[src/rtl/sigma_delta_dac.sv]
// sigma_delta_dac
//   Second-order 1-bit sigma-delta modulator for an offset-binary PCM stream.
//   Requests a new sample every OSR enabled clocks and converts it into a
//   pulse-density output. Both integrators saturate, and sticky flags report
//   saturation and missed samples.
//
// Parameters
//   WIDTH  PCM sample width (offset-binary)
//   ACC_W  signed integrator width (must be >= WIDTH)
//   OSR    clocks per sample request, 2..65535
//
// Ports
//   clk        sole clock, rising edge
//   reset      synchronous, active-high
//   enable     advances modulator and sample counter when high
//   pcm_in     offset-binary sample from upstream
//   pcm_valid  pcm_in valid; only looked at while pcm_ready is high
//   pcm_ready  one-clock sample request pulse
//   clr_flags  clears underrun/overload (a same-edge set wins)
//   pdm_out    registered 1-bit density output
//   pdm_err    first integrator saturated to WIDTH signed bits
//   underrun   sticky: a request slot passed without pcm_valid
//   overload   sticky: either integrator clamped
module sigma_delta_dac #(
  parameter int WIDTH = 16,
  parameter int ACC_W = 20,
  parameter int OSR   = 64
) (
  input  logic             clk,
  input  logic             reset,
  input  logic             enable,
  input  logic [WIDTH-1:0] pcm_in,
  input  logic             pcm_valid,
  output logic             pcm_ready,
  input  logic             clr_flags,
  output logic             pdm_out,
  output logic [WIDTH-1:0] pdm_err,
  output logic             underrun,
  output logic             overload
);

  // Two guard bits so i + x - fb can never wrap before the clamp.
  localparam int SW    = ACC_W + 2;
  localparam int CNT_W = $clog2(OSR);

  localparam logic [CNT_W-1:0]     CNT_MAX = CNT_W'(OSR - 1);
  localparam logic [WIDTH-1:0]     MID     = {1'b1, {(WIDTH-1){1'b0}}};
  localparam logic signed [SW-1:0] FB_POS  = SW'(longint'(1) << (WIDTH - 1));
  localparam logic signed [SW-1:0] FB_NEG  = -FB_POS;
  localparam logic signed [SW-1:0] ACC_MAX = SW'((longint'(1) << (ACC_W - 1)) - 1);
  localparam logic signed [SW-1:0] ACC_MIN = -ACC_MAX;
  localparam logic signed [SW-1:0] ERR_MAX = FB_POS - SW'(1);
  localparam logic signed [SW-1:0] ERR_MIN = FB_NEG;

  logic signed [ACC_W-1:0] i1;
  logic signed [ACC_W-1:0] i2;
  logic        [WIDTH-1:0] smp;
  logic        [CNT_W-1:0] cnt;
  logic                    ready_q;

  logic signed [WIDTH-1:0] x_n;
  logic signed [SW-1:0]    x_w;
  logic signed [SW-1:0]    fb;
  logic signed [SW-1:0]    s1;
  logic signed [SW-1:0]    s2;
  logic signed [SW-1:0]    i1_nx;
  logic signed [SW-1:0]    i2_nx;
  logic signed [SW-1:0]    err_nx;
  logic                    clamp1;
  logic                    clamp2;
  logic                    underrun_set;
  logic                    overload_set;

  // Offset-binary to two's complement: flip the MSB.
  assign x_n = {~smp[WIDTH-1], smp[WIDTH-2:0]};

  always_comb begin
    x_w    = SW'(x_n);
    fb     = pdm_out ? FB_POS : FB_NEG;

    s1     = SW'(i1) + x_w - fb;
    i1_nx  = s1;
    clamp1 = 1'b0;
    if (s1 > ACC_MAX) begin
      i1_nx  = ACC_MAX;
      clamp1 = 1'b1;
    end else if (s1 < ACC_MIN) begin
      i1_nx  = ACC_MIN;
      clamp1 = 1'b1;
    end

    s2     = SW'(i2) + i1_nx - fb;
    i2_nx  = s2;
    clamp2 = 1'b0;
    if (s2 > ACC_MAX) begin
      i2_nx  = ACC_MAX;
      clamp2 = 1'b1;
    end else if (s2 < ACC_MIN) begin
      i2_nx  = ACC_MIN;
      clamp2 = 1'b1;
    end

    err_nx = i1_nx;
    if (i1_nx > ERR_MAX) begin
      err_nx = ERR_MAX;
    end else if (i1_nx < ERR_MIN) begin
      err_nx = ERR_MIN;
    end
  end

  // A request seen while disabled is dropped: no load, no underrun.
  assign underrun_set = enable & ready_q & ~pcm_valid;
  assign overload_set = enable & (clamp1 | clamp2);

  // Gated so upstream never sees a handshake on a clock that ignores it.
  assign pcm_ready = ready_q & enable;

  always_ff @(posedge clk) begin
    if (reset) begin
      i1       <= '0;
      i2       <= '0;
      pdm_out  <= 1'b0;
      pdm_err  <= '0;
      cnt      <= '0;
      ready_q  <= 1'b0;
      smp      <= MID;
      underrun <= 1'b0;
      overload <= 1'b0;
    end else begin
      if (enable) begin
        i1      <= ACC_W'(i1_nx);
        i2      <= ACC_W'(i2_nx);
        pdm_out <= ~i2_nx[SW-1];
        pdm_err <= WIDTH'(err_nx);
        if (cnt == CNT_MAX) begin
          cnt     <= '0;
          ready_q <= 1'b1;
        end else begin
          cnt     <= cnt + CNT_W'(1);
          ready_q <= 1'b0;
        end
        if (ready_q && pcm_valid) begin
          smp <= pcm_in;
        end
      end else begin
        ready_q <= 1'b0;
      end
      underrun <= underrun_set | (underrun & ~clr_flags);
      overload <= overload_set | (overload & ~clr_flags);
    end
  end

endmodule

[config.mk]
export PLATFORM = ihp-sg13g2
export DESIGN_NAME = sigma_delta_dac
export DESIGN_NICKNAME = d
export VERILOG_FILES = /design/src/rtl/sigma_delta_dac.sv
export SDC_FILE = /design/constraint.sdc
export NUM_CORES = 1
export LEC_CHECK = 0
export BUFFER_PORTS_ARGS = -buffer_cell sg13g2_buf_2
export CORE_MARGIN = 22
export CORE_UTILIZATION = 30
export CTS_BUF_LIST = sg13g2_buf_8
export CTS_CLUSTER_DIAMETER = 120
export CTS_CLUSTER_SIZE = 4
export DETAILED_ROUTE_END_ITERATION = 8
export SKIP_CTS_REPAIR_TIMING = 1
export SYNTH_ARGS = -nofsm -noshare
export SYNTH_HDL_FRONTEND = slang
export SYNTH_SLANG_ARGS = --single-unit
[constraint.sdc]
create_clock -name clk -period 7.45 [get_ports clk]
set_clock_uncertainty 0.15 [all_clocks]
set_input_delay 1.49 -clock clk [delete_from_list [all_inputs] [get_ports clk]]
set_output_delay 1.49 -clock clk [all_outputs]
set_load 0.02 [all_outputs]
==> results of run 1 <==
-- flip-flops by register name, summed over array words and instances, names as in the netlist --
register  flops
pdm_err      16
cnt           6
ready_q       1
pdm_out       1
smp          16
i2           20
overload      1
i1           19
underrun      1
-- area by class of cell --
| cell class | instances | area [sq um] | area share, % |
|---|---|---|---|
| clock buffers | 17 | 401 | 2.35 |
| clock inverters | 15 | 81.6 | 0.479 |
| inverters | 45 | 249 | 1.46 |
| multi-input cells | 1103 | 10800 | 63.5 |
| flip-flops and latches | 81 | 3970 | 23.3 |
| tie cells | 81 | 588 | 3.45 |
| repair buffers | 118 | 929 | 5.45 |
-- metal layers --
layer | track usage [%] | part of all wire, % | vias to the layer above
Metal5 | 0 | 0.14 | -
Metal4 | 0.0112 | 5.0 | 5
Metal3 | 10.8 | 45 | 334
Metal2 | 15.9 | 50 | 4412
Metal1 | - | - | 4850
-- worst min path at each step --
stage / cells past startpoint / endpoint / startpoint
detailed placement: 2 / ready_q$_SDFF_PP0_ / cnt[5]$_SDFFE_PP0P_
global route: 2 / pdm_err[6]$_SDFFE_PP0P_ / pdm_err[6]$_SDFFE_PP0P_
CTS: 2 / ready_q$_SDFF_PP0_ / cnt[5]$_SDFFE_PP0P_
finish: 2 / ready_q$_SDFF_PP0_ / cnt[5]$_SDFFE_PP0P_
floorplan: 2 / ready_q$_SDFF_PP0_ / cnt[5]$_SDFFE_PP0P_
global placement: 2 / ready_q$_SDFF_PP0_ / cnt[5]$_SDFFE_PP0P_
-- per-stage QoR --
| step | util (%) | hold slack, ns | std cells | worst slack (ns) |
|---|---|---|---|---|
| floorplan | - | 0.120 | 1435 | 3.31 |
| global placement | 30.8 | 0.131 | 1428 | 2.16 |
| detailed placement | 30.8 | 0.136 | 1428 | 1.92 |
| CTS | 31.7 | 0.147 | 1460 | 1.88 |
| global route | 31.7 | 0.172 | 1460 | 1.32 |
| finish | 31.7 | 0.145 | 1460 | 1.72 |
-- worst max-delay path: stages, from the launching register on --
cell	delay, ns
dfrbpq_1	0.26
xnor2_1	0.23
mux2_1	0.21
a21oi_1	0.17
nand3_1	0.14
a221oi_1	0.42
o21ai_1	0.13
nor4_1	0.23
nand4_1	0.41
o21ai_1	0.36
buf_1	0.19
nand2_2	0.08
a221oi_1	0.32
o21ai_1	0.15
a221oi_1	0.35
a21o_2	0.27
a221oi_1	0.25
nor3_2	0.21
xnor2_1	0.10
a221oi_1	0.30
or4_1	0.20
a21o_1	0.22
buf_1	0.19
a221oi_1	0.07
-- cell families after synthesis --
| family | share of synthesized area [%] |
|---|---|
| and+or+nand+nor | 33.3 |
| AOI/OAI and AO/OA | 22.8 |
| buffers and inverters | 9.69 |
| xor gates and xnor gates | 7.62 |
| DFF | 24.2 |
| muxes | 2.33 |
| other | 0.0443 |
-- Yosys cell counts, types with 3 or more instances --
library cell  number
inv_1             43
or4_1              3
a221oi_1          42
buf_4             30
or3_1              8
xnor2_1           55
mux2_1            21
and2_1            48
xor2_1            31
nand2b_1          41
nor3_1            39
buf_2             24
a21oi_1          147
a21o_1            33
buf_1             60
nor4_1            14
buf_8             10
o21ai_1          110
a22oi_1           31
and3_1            15
nor2b_1           16
nand3_1           60
and4_1             9
dfrbpq_1          81
nand3b_1           9
or2_1             29
nor2_1           152
nand4_1           18
nand2_1          160
==> flow_summary.toml, run 1 <==
[drt]
viasPerCell = 6.58
drt_iter0_drc = 527
wl_metal2_mm = 18.9
route.detailed.drc = 0
vias = 9601
wl_metal3_mm = 17.2
drt_wl_total_mm = 38.1
metal4_length_mm = 1.91
wl_per_cell_um = 26.1
drt_pass1_iterations = 5
ant_nets = 0

[cells_and_area]
final_cell_mix = "nand2_1, nor2_1, a21oi_1, o21ai_1"
final_area_sq_mm = 0.0170
layout-drive-gt1-share_pct = 4.86
final_common_cell = "nand2_1"
fin_nets = 1468
area_growth_pct = 3.99
fillCellCount = 3767
diodes = 0

[floorplan]
dieArea_sq_mm = 0.0771
rows = 61
tap_cells = 0
dieWidth_um = 278
io_pins = 41
core_sq_mm = 0.0538
die_h_um = 278
start_util_pct = 30.5

[setup_path]
r2r_start = "smp[7]$_SDFFE_PP0P_"
critical_path_class = "reg2reg"
crit_path_max_fanout = 8
cp-startpoint = "smp[7]$_SDFFE_PP0P_"
start_kind = "flop"
crit_end = "i2[11]$_SDFFE_PP0P_"
rr_endpoint = "i2[11]$_SDFFE_PP0P_"
reg2reg_depth = 23
end_kind = "flop"
critPathArrivalTime_ns = 5.68
cp.required_ns = 7.40
regToRegSetupSlack_ns = 1.72

[hold_path]
hold_class = "reg2reg"

[clocking]
clk_latency_ns = 0.24
numClockSinks = 81
cts_buffer_depth = 2
clk_pin_slew_ns = 0.04
root_buffer = "buf_8"
cts_buffers = 17
cts_max_level = 4
cts_tree = "done"

[sta]
hold_violations = 0
fmax_ghz = 0.174
drv_slew = 0
fin_setup_tns_ns = 0
drv_fanout = 1
finalCriticalPeriod_ns = 5.73
setup_violations = 0
worstMarginPinSlew_ns = 0.622
slew_headroom_pct = 75.2
rsz0062_at_grt = "false"
fin_crit_sh_pct = 76.9

[synth]
yosys.area.top_type = "dfrbpq_1"
synth_flop_cell = "dfrbpq_1"
ys_seq_area_share_pct = 24.2
synth_cell_types = 39
ys_ff_latch = 81
syn_area_sq_mm = 0.0164
synth_top_area_share_pct = 24.2
synth_cells = 1355
avgSynthCellArea_sq_um = 12.1
yosysWarnings = 1
ys_top_cells_by_area = "dfrbpq_1, a21oi_1, nand2_1"

[run_status]
violations = "fanout limit"
status = "finished with violations"

[run]
drv_cap = 0

[global_route]
grt_pass1_vias = 9351
overflow = 0
grt_usage_pct = 6.53
antenna_found_initial = 0
grt_max_degree = 17
grt_first_pass_wirelength_mm = 60.3

[placed_design]
io_buffers = 40
hpwl_mm = 30.9
place_area_sq_mm = 0.0166
gp_congestion = 0.498
Power of run 1 is not shown: default switching activity piles up to over one toggle a cycle in this logic, so the estimate is an artifact.
==> run 2: changes to the inputs <==
==> constraint.sdc (replaced) <==
create_clock -name clk -period 5.42 [get_ports clk]
set_clock_uncertainty 0.15 [all_clocks]
set_input_delay 1.084 -clock clk [delete_from_list [all_inputs] [get_ports clk]]
set_output_delay 1.084 -clock clk [all_outputs]
set_load 0.02 [all_outputs]
==> run 2 against run 1 <==
The flow still finishes with violations (fanout limit). Non-clock buffer count is 22 higher. Sequential share of layout area is 0.23 points lower. Cell count is 1.5% higher. Critical path depth is 2 higher. Cell area is 1.0% higher. Utilization is 0.32 points higher. Worst hold slack better by 0.0019 ns. Global-route usage hardly changed. First-iteration DRC count is 23% higher. Maximum frequency is 13% higher.
==> flow_summary.toml, run 2 (synthesized netlist as in run 1, its figures left out) <==
[run_status]
status = "finished with violations"
violations = "fanout limit"

[cells_and_area]
fin_nets = 1490
fillCellCount = 3770
final_cell_mix = "nand2_1, nor2_1, a21oi_1, o21ai_1, buf_1"
top_regs = "i2 (20), i1 (19)"
fin_cells = 1482
fin_util_pct = 32.0
final_common_cell = "nand2_1"
layout-drive-gt1-share_pct = 4.99
final_area_sq_mm = 0.0172
top_register = "i2"
area_growth_pct = 5.03
largest_reg_flops = 20
diodes = 0

[drt]
wl_per_cell_um = 25.9
vias = 9718
drt_wl_total_mm = 38.4
route.detailed.drc = 0
viasPerCell = 6.56
drt_pass1_iterations = 5
drt_iter0_drc = 649
ant_nets = 0

[sta]
setup_violations = 0
finalCriticalPeriod_ns = 5.08
fmax_ghz = 0.197
drv_fanout = 1
hold_violations = 0
fin_crit_sh_pct = 93.7
slew_headroom_pct = 79.8
worstMarginPinSlew_ns = 0.508
drv_slew = 0

[placed_design]
hpwl_mm = 31.1
post-place-cells = 1440
io_buffers = 40
gp_congestion = 0.518
place_area_sq_mm = 0.0166

[setup_path]
crit_path_max_fanout = 8
max_stage_delay_ns = 0.40
crit_slowest_cell = "xor2_1"
start_kind = "flop"
regToRegSetupSlack_ns = 0.34
path_buf_inv = 5
end_kind = "flop"
critPathTopFamily = "compound AO/OA/AOI/OAI gates"
cp_common_cell = "buf_1"
cp.required_ns = 5.36
critical_path_class = "reg2reg"
critPathArrivalTime_ns = 5.02

[floorplan]
io_pins = 41
dieWidth_um = 278
tap_cells = 0
die_h_um = 278
rows = 61
start_util_pct = 30.5
dieArea_sq_mm = 0.0771
core_sq_mm = 0.0538

[clocking]
cts_tree = "done"
clk_pin_slew_ns = 0.03
cts_buffer_depth = 2
cts_buffers = 17
cts_max_level = 4
root_buffer = "buf_8"
numClockSinks = 81
clk_latency_ns = 0.24

[global_route]
antenna_found_initial = 0
grt_usage_pct = 6.56
grt_first_pass_wirelength_mm = 60.6
grt_pass1_vias = 9432
overflow = 0
grt_max_degree = 17

[run]
drv_cap = 0

[hold_path]
hold_class = "reg2reg"
==> run 2: layer usage <==
metal,wire (um),track usage [%],vias up
Metal5,30,0,-
Metal1,-,-,4892
Metal2,19200,16.1,4490
Metal4,1980,0.213,6
Metal3,17100,10.6,330
==> run 2: path summary, 6_finish.rpt <==
check / startpoint / end / depth (start not counted)
max reg2reg: smp[3]$_SDFFE_PP0P_ / i2[8]$_SDFFE_PP0P_ / 25
min: cnt[5]$_SDFFE_PP0P_ / ready_q$_SDFF_PP0_ / 2
max: smp[3]$_SDFFE_PP0P_ / i2[8]$_SDFFE_PP0P_ / 25
min reg2reg: cnt[5]$_SDFFE_PP0P_ / ready_q$_SDFF_PP0_ / 2
==> run 2: metrics by stage <==
| stage | setup slack [ns] | setup TNS (ns) | hold WS [ns] |
|---|---|---|---|
| after floorplan | 1.28 | 0 | 0.120 |
| after global placement | 0.262 | 0 | 0.133 |
| after detailed placement | 0.0939 | 0 | 0.139 |
| after CTS | 0.0744 | 0 | 0.154 |
| after global routing | -0.0161 | -0.0322 | 0.173 |
| final | 0.339 | 0 | 0.147 |
==> run 2: worst min-delay path, delay by kind of cell (launching register included) <==
kind | cells | cell delay, ns
buffers and inverters | 1 | 0.05
DFF | 1 | 0.17
and+or+nand+nor | 1 | 0.05
==> run 2: area by class of cell <==
type                    instances  area, sq um  area share, %
inverters                      45          249           1.44
clock buffers                  17          401           2.33
flip-flops and latches         81         3970           23.1
clock inverters                15         81.6          0.475
tie cells                      81          588           3.42
multi-input cells            1103        10800           62.9
repair buffers                140         1100           6.39
Power of run 2 is left out for the same reason.
==> run 3: changes to the inputs <==
--- a/config.mk
+++ b/config.mk
@@ -5,13 +5,14 @@
 export SDC_FILE = /design/constraint.sdc
 export NUM_CORES = 1
 export LEC_CHECK = 0
-export BUFFER_PORTS_ARGS = -buffer_cell sg13g2_buf_2
+export BUFFER_PORTS_ARGS = -buffer_cell sg13g2_buf_4
 export CORE_MARGIN = 22
 export CORE_UTILIZATION = 30
 export CTS_BUF_LIST = sg13g2_buf_8
 export CTS_CLUSTER_DIAMETER = 120
 export CTS_CLUSTER_SIZE = 4
 export DETAILED_ROUTE_END_ITERATION = 8
+export HOLD_SLACK_MARGIN = 0.15
 export SKIP_CTS_REPAIR_TIMING = 1
 export SYNTH_ARGS = -nofsm -noshare
 export SYNTH_HDL_FRONTEND = slang
==> constraint.sdc (replaced) <==
create_clock -name clk -period 5.3 [get_ports clk]
set_clock_uncertainty 0.15 [all_clocks]
set_input_delay 1.06 -clock clk [delete_from_list [all_inputs] [get_ports clk]]
set_output_delay 1.06 -clock clk [all_outputs]
set_load 0.02 [all_outputs]
==> run 3 against run 2 <==
The flow still finishes with violations (fanout limit). Via count decreased by 1.2%. Global-route usage decreased by 0.093 points. First-iteration DRC count decreased by 11%. Die area unchanged. Maximum frequency increased by 3.8%. Critical path depth decreased by 1. Cell count increased by 0.67%. Flip-flop and latch count unchanged.
==> flow_summary.toml, run 3 (synthesized netlist as in run 1, its figures left out) <==
[hold_path]
holdPathEnd = "ready_q$_SDFF_PP0_"
whs_path_depth = 2
hold_start = "cnt[5]$_SDFFE_PP0P_"
hold_class = "reg2reg"

[drt]
viasPerCell = 6.43
drt_pass1_iterations = 5
vias = 9597
ant_nets = 0
drt_iter0_drc = 575
route.detailed.drc = 0
drt_wl_total_mm = 38.0
wl_per_cell_um = 25.5

[setup_path]
cp.required_ns = 5.24
regToRegSetupSlack_ns = 0.40
critPathTopFamily = "compound AO/OA/AOI/OAI gates"
cp-startpoint = "i1[11]$_SDFFE_PP0P_"
end_kind = "flop"
critPathArrivalTime_ns = 4.84
start_kind = "flop"
r2r_start = "i1[11]$_SDFFE_PP0P_"
crit_path_max_fanout = 8
cp_cell_sequence = "xor2_1 > mux2_1 > a21oi_1 > and3_1 > and2_1 > mux2_1 > a221oi_1 > nand3_1 > buf_1 > o21ai_1 > nand2_1 > xnor2_1 > o21ai_1 > a221oi_1 > a21o_2 > a221oi_1 > buf_1 > or4_2 > nand4_1 > nor3_1 > and2_1 > a21o_1 > buf_1 > a221oi_1"
max_stage_delay_ns = 0.28
cp_common_cell = "a221oi_1"
critical_path_class = "reg2reg"
rr_endpoint = "i2[12]$_SDFFE_PP0P_"
crit_slowest_cell = "xor2_1"
path_buf_inv = 3
reg2reg_depth = 24

[sta]
fin_setup_tns_ns = 0
fin_crit_sh_pct = 92.4
fmax_ghz = 0.204
slew_headroom_pct = 84.3
finalCriticalPeriod_ns = 4.90
hold_violations = 0
setup_violations = 0
worstMarginPinSlew_ns = 0.392
drv_slew = 0
rsz0062_at_grt = "false"
drv_fanout = 1

[global_route]
grt_usage_pct = 6.47
grt_max_degree = 17
grt_pass1_vias = 9335
overflow = 0
antenna_found_initial = 0
grt_first_pass_wirelength_mm = 60.0

[run]
drv_cap = 0

[floorplan]
start_util_pct = 30.5
io_pins = 41
die_h_um = 278
dieArea_sq_mm = 0.0771
core_sq_mm = 0.0538
rows = 61
dieWidth_um = 278
tap_cells = 0

[cells_and_area]
final_cell_mix = "nand2_1, nor2_1, a21oi_1, o21ai_1, buf_1"
diodes = 0
area_growth_pct = 6.79
largest_reg_flops = 20
layout-drive-gt1-share_pct = 5.09
top_register = "i2"
final_common_cell = "nand2_1"
top_regs = "i2 (20), i1 (19)"
fin_nets = 1500
fin_util_pct = 32.5
final_area_sq_mm = 0.0175

[placed_design]
place_area_sq_mm = 0.0169
hpwl_mm = 31.1
gp_congestion = 0.518
io_buffers = 40

[clocking]
root_buffer = "buf_8"
cts_max_level = 4
numClockSinks = 81
clk_latency_ns = 0.24
clk_pin_slew_ns = 0.03
cts_buffer_depth = 2
cts_tree = "done"
cts_buffers = 17

[run_status]
status = "finished with violations"
violations = "fanout limit"
## run 3: cell types whose count changed in the layout (fill, tap and decap cells not counted), sizes merged
cell,delta
buf,+10
## run 3: per-stage QoR
stage               worst slack [ns]  hold WS, ns  std cells
floorplan                       1.16        0.120       1435
detailed placement             0.272        0.137       1449
global placement               0.385        0.136       1449
finish                         0.405        0.143       1492
CTS                            0.235        0.148       1481
global route                  0.0283        0.171       1492
## run 3: worst min-delay path, cell delays in order, from the launching register on
cell and delay [ns]:
dfrbpq_1 0.17, inv_1 0.05, nor3_1 0.04
## run 3: area by class of cell
type,instances,area (sq um)
sequential,81,3970
multi-input combinational,1103,10800
timing repair buffer,150,1390
inverter,45,249
tie,81,588
clock buffer,17,401
fill,3696,36300
clock inverter,15,81.6
## run 3: worst max path at each step
stage | cells past startpoint | endpoint
4_1_cts | 26 | i2[14]$_SDFFE_PP0P_
6_report | 24 | i2[12]$_SDFFE_PP0P_
3_3_place_gp | 26 | i2[12]$_SDFFE_PP0P_
5_1_grt | 25 | i2[14]$_SDFFE_PP0P_
2_1_floorplan | 32 | i2[6]$_SDFFE_PP0P_
3_5_place_dp | 26 | i2[12]$_SDFFE_PP0P_
## run 3: routing by layer
metal	wire (um)	vias to the layer above	share of wire [%]	global-route usage, %
Metal4	1770	0	4.7	0.218
Metal1	-	4920	-	-
Metal3	16900	314	44	10.3
Metal2	19300	4363	51	16.0
Metal5	0	-	0	0
Power of run 3 is left out for the same reason.
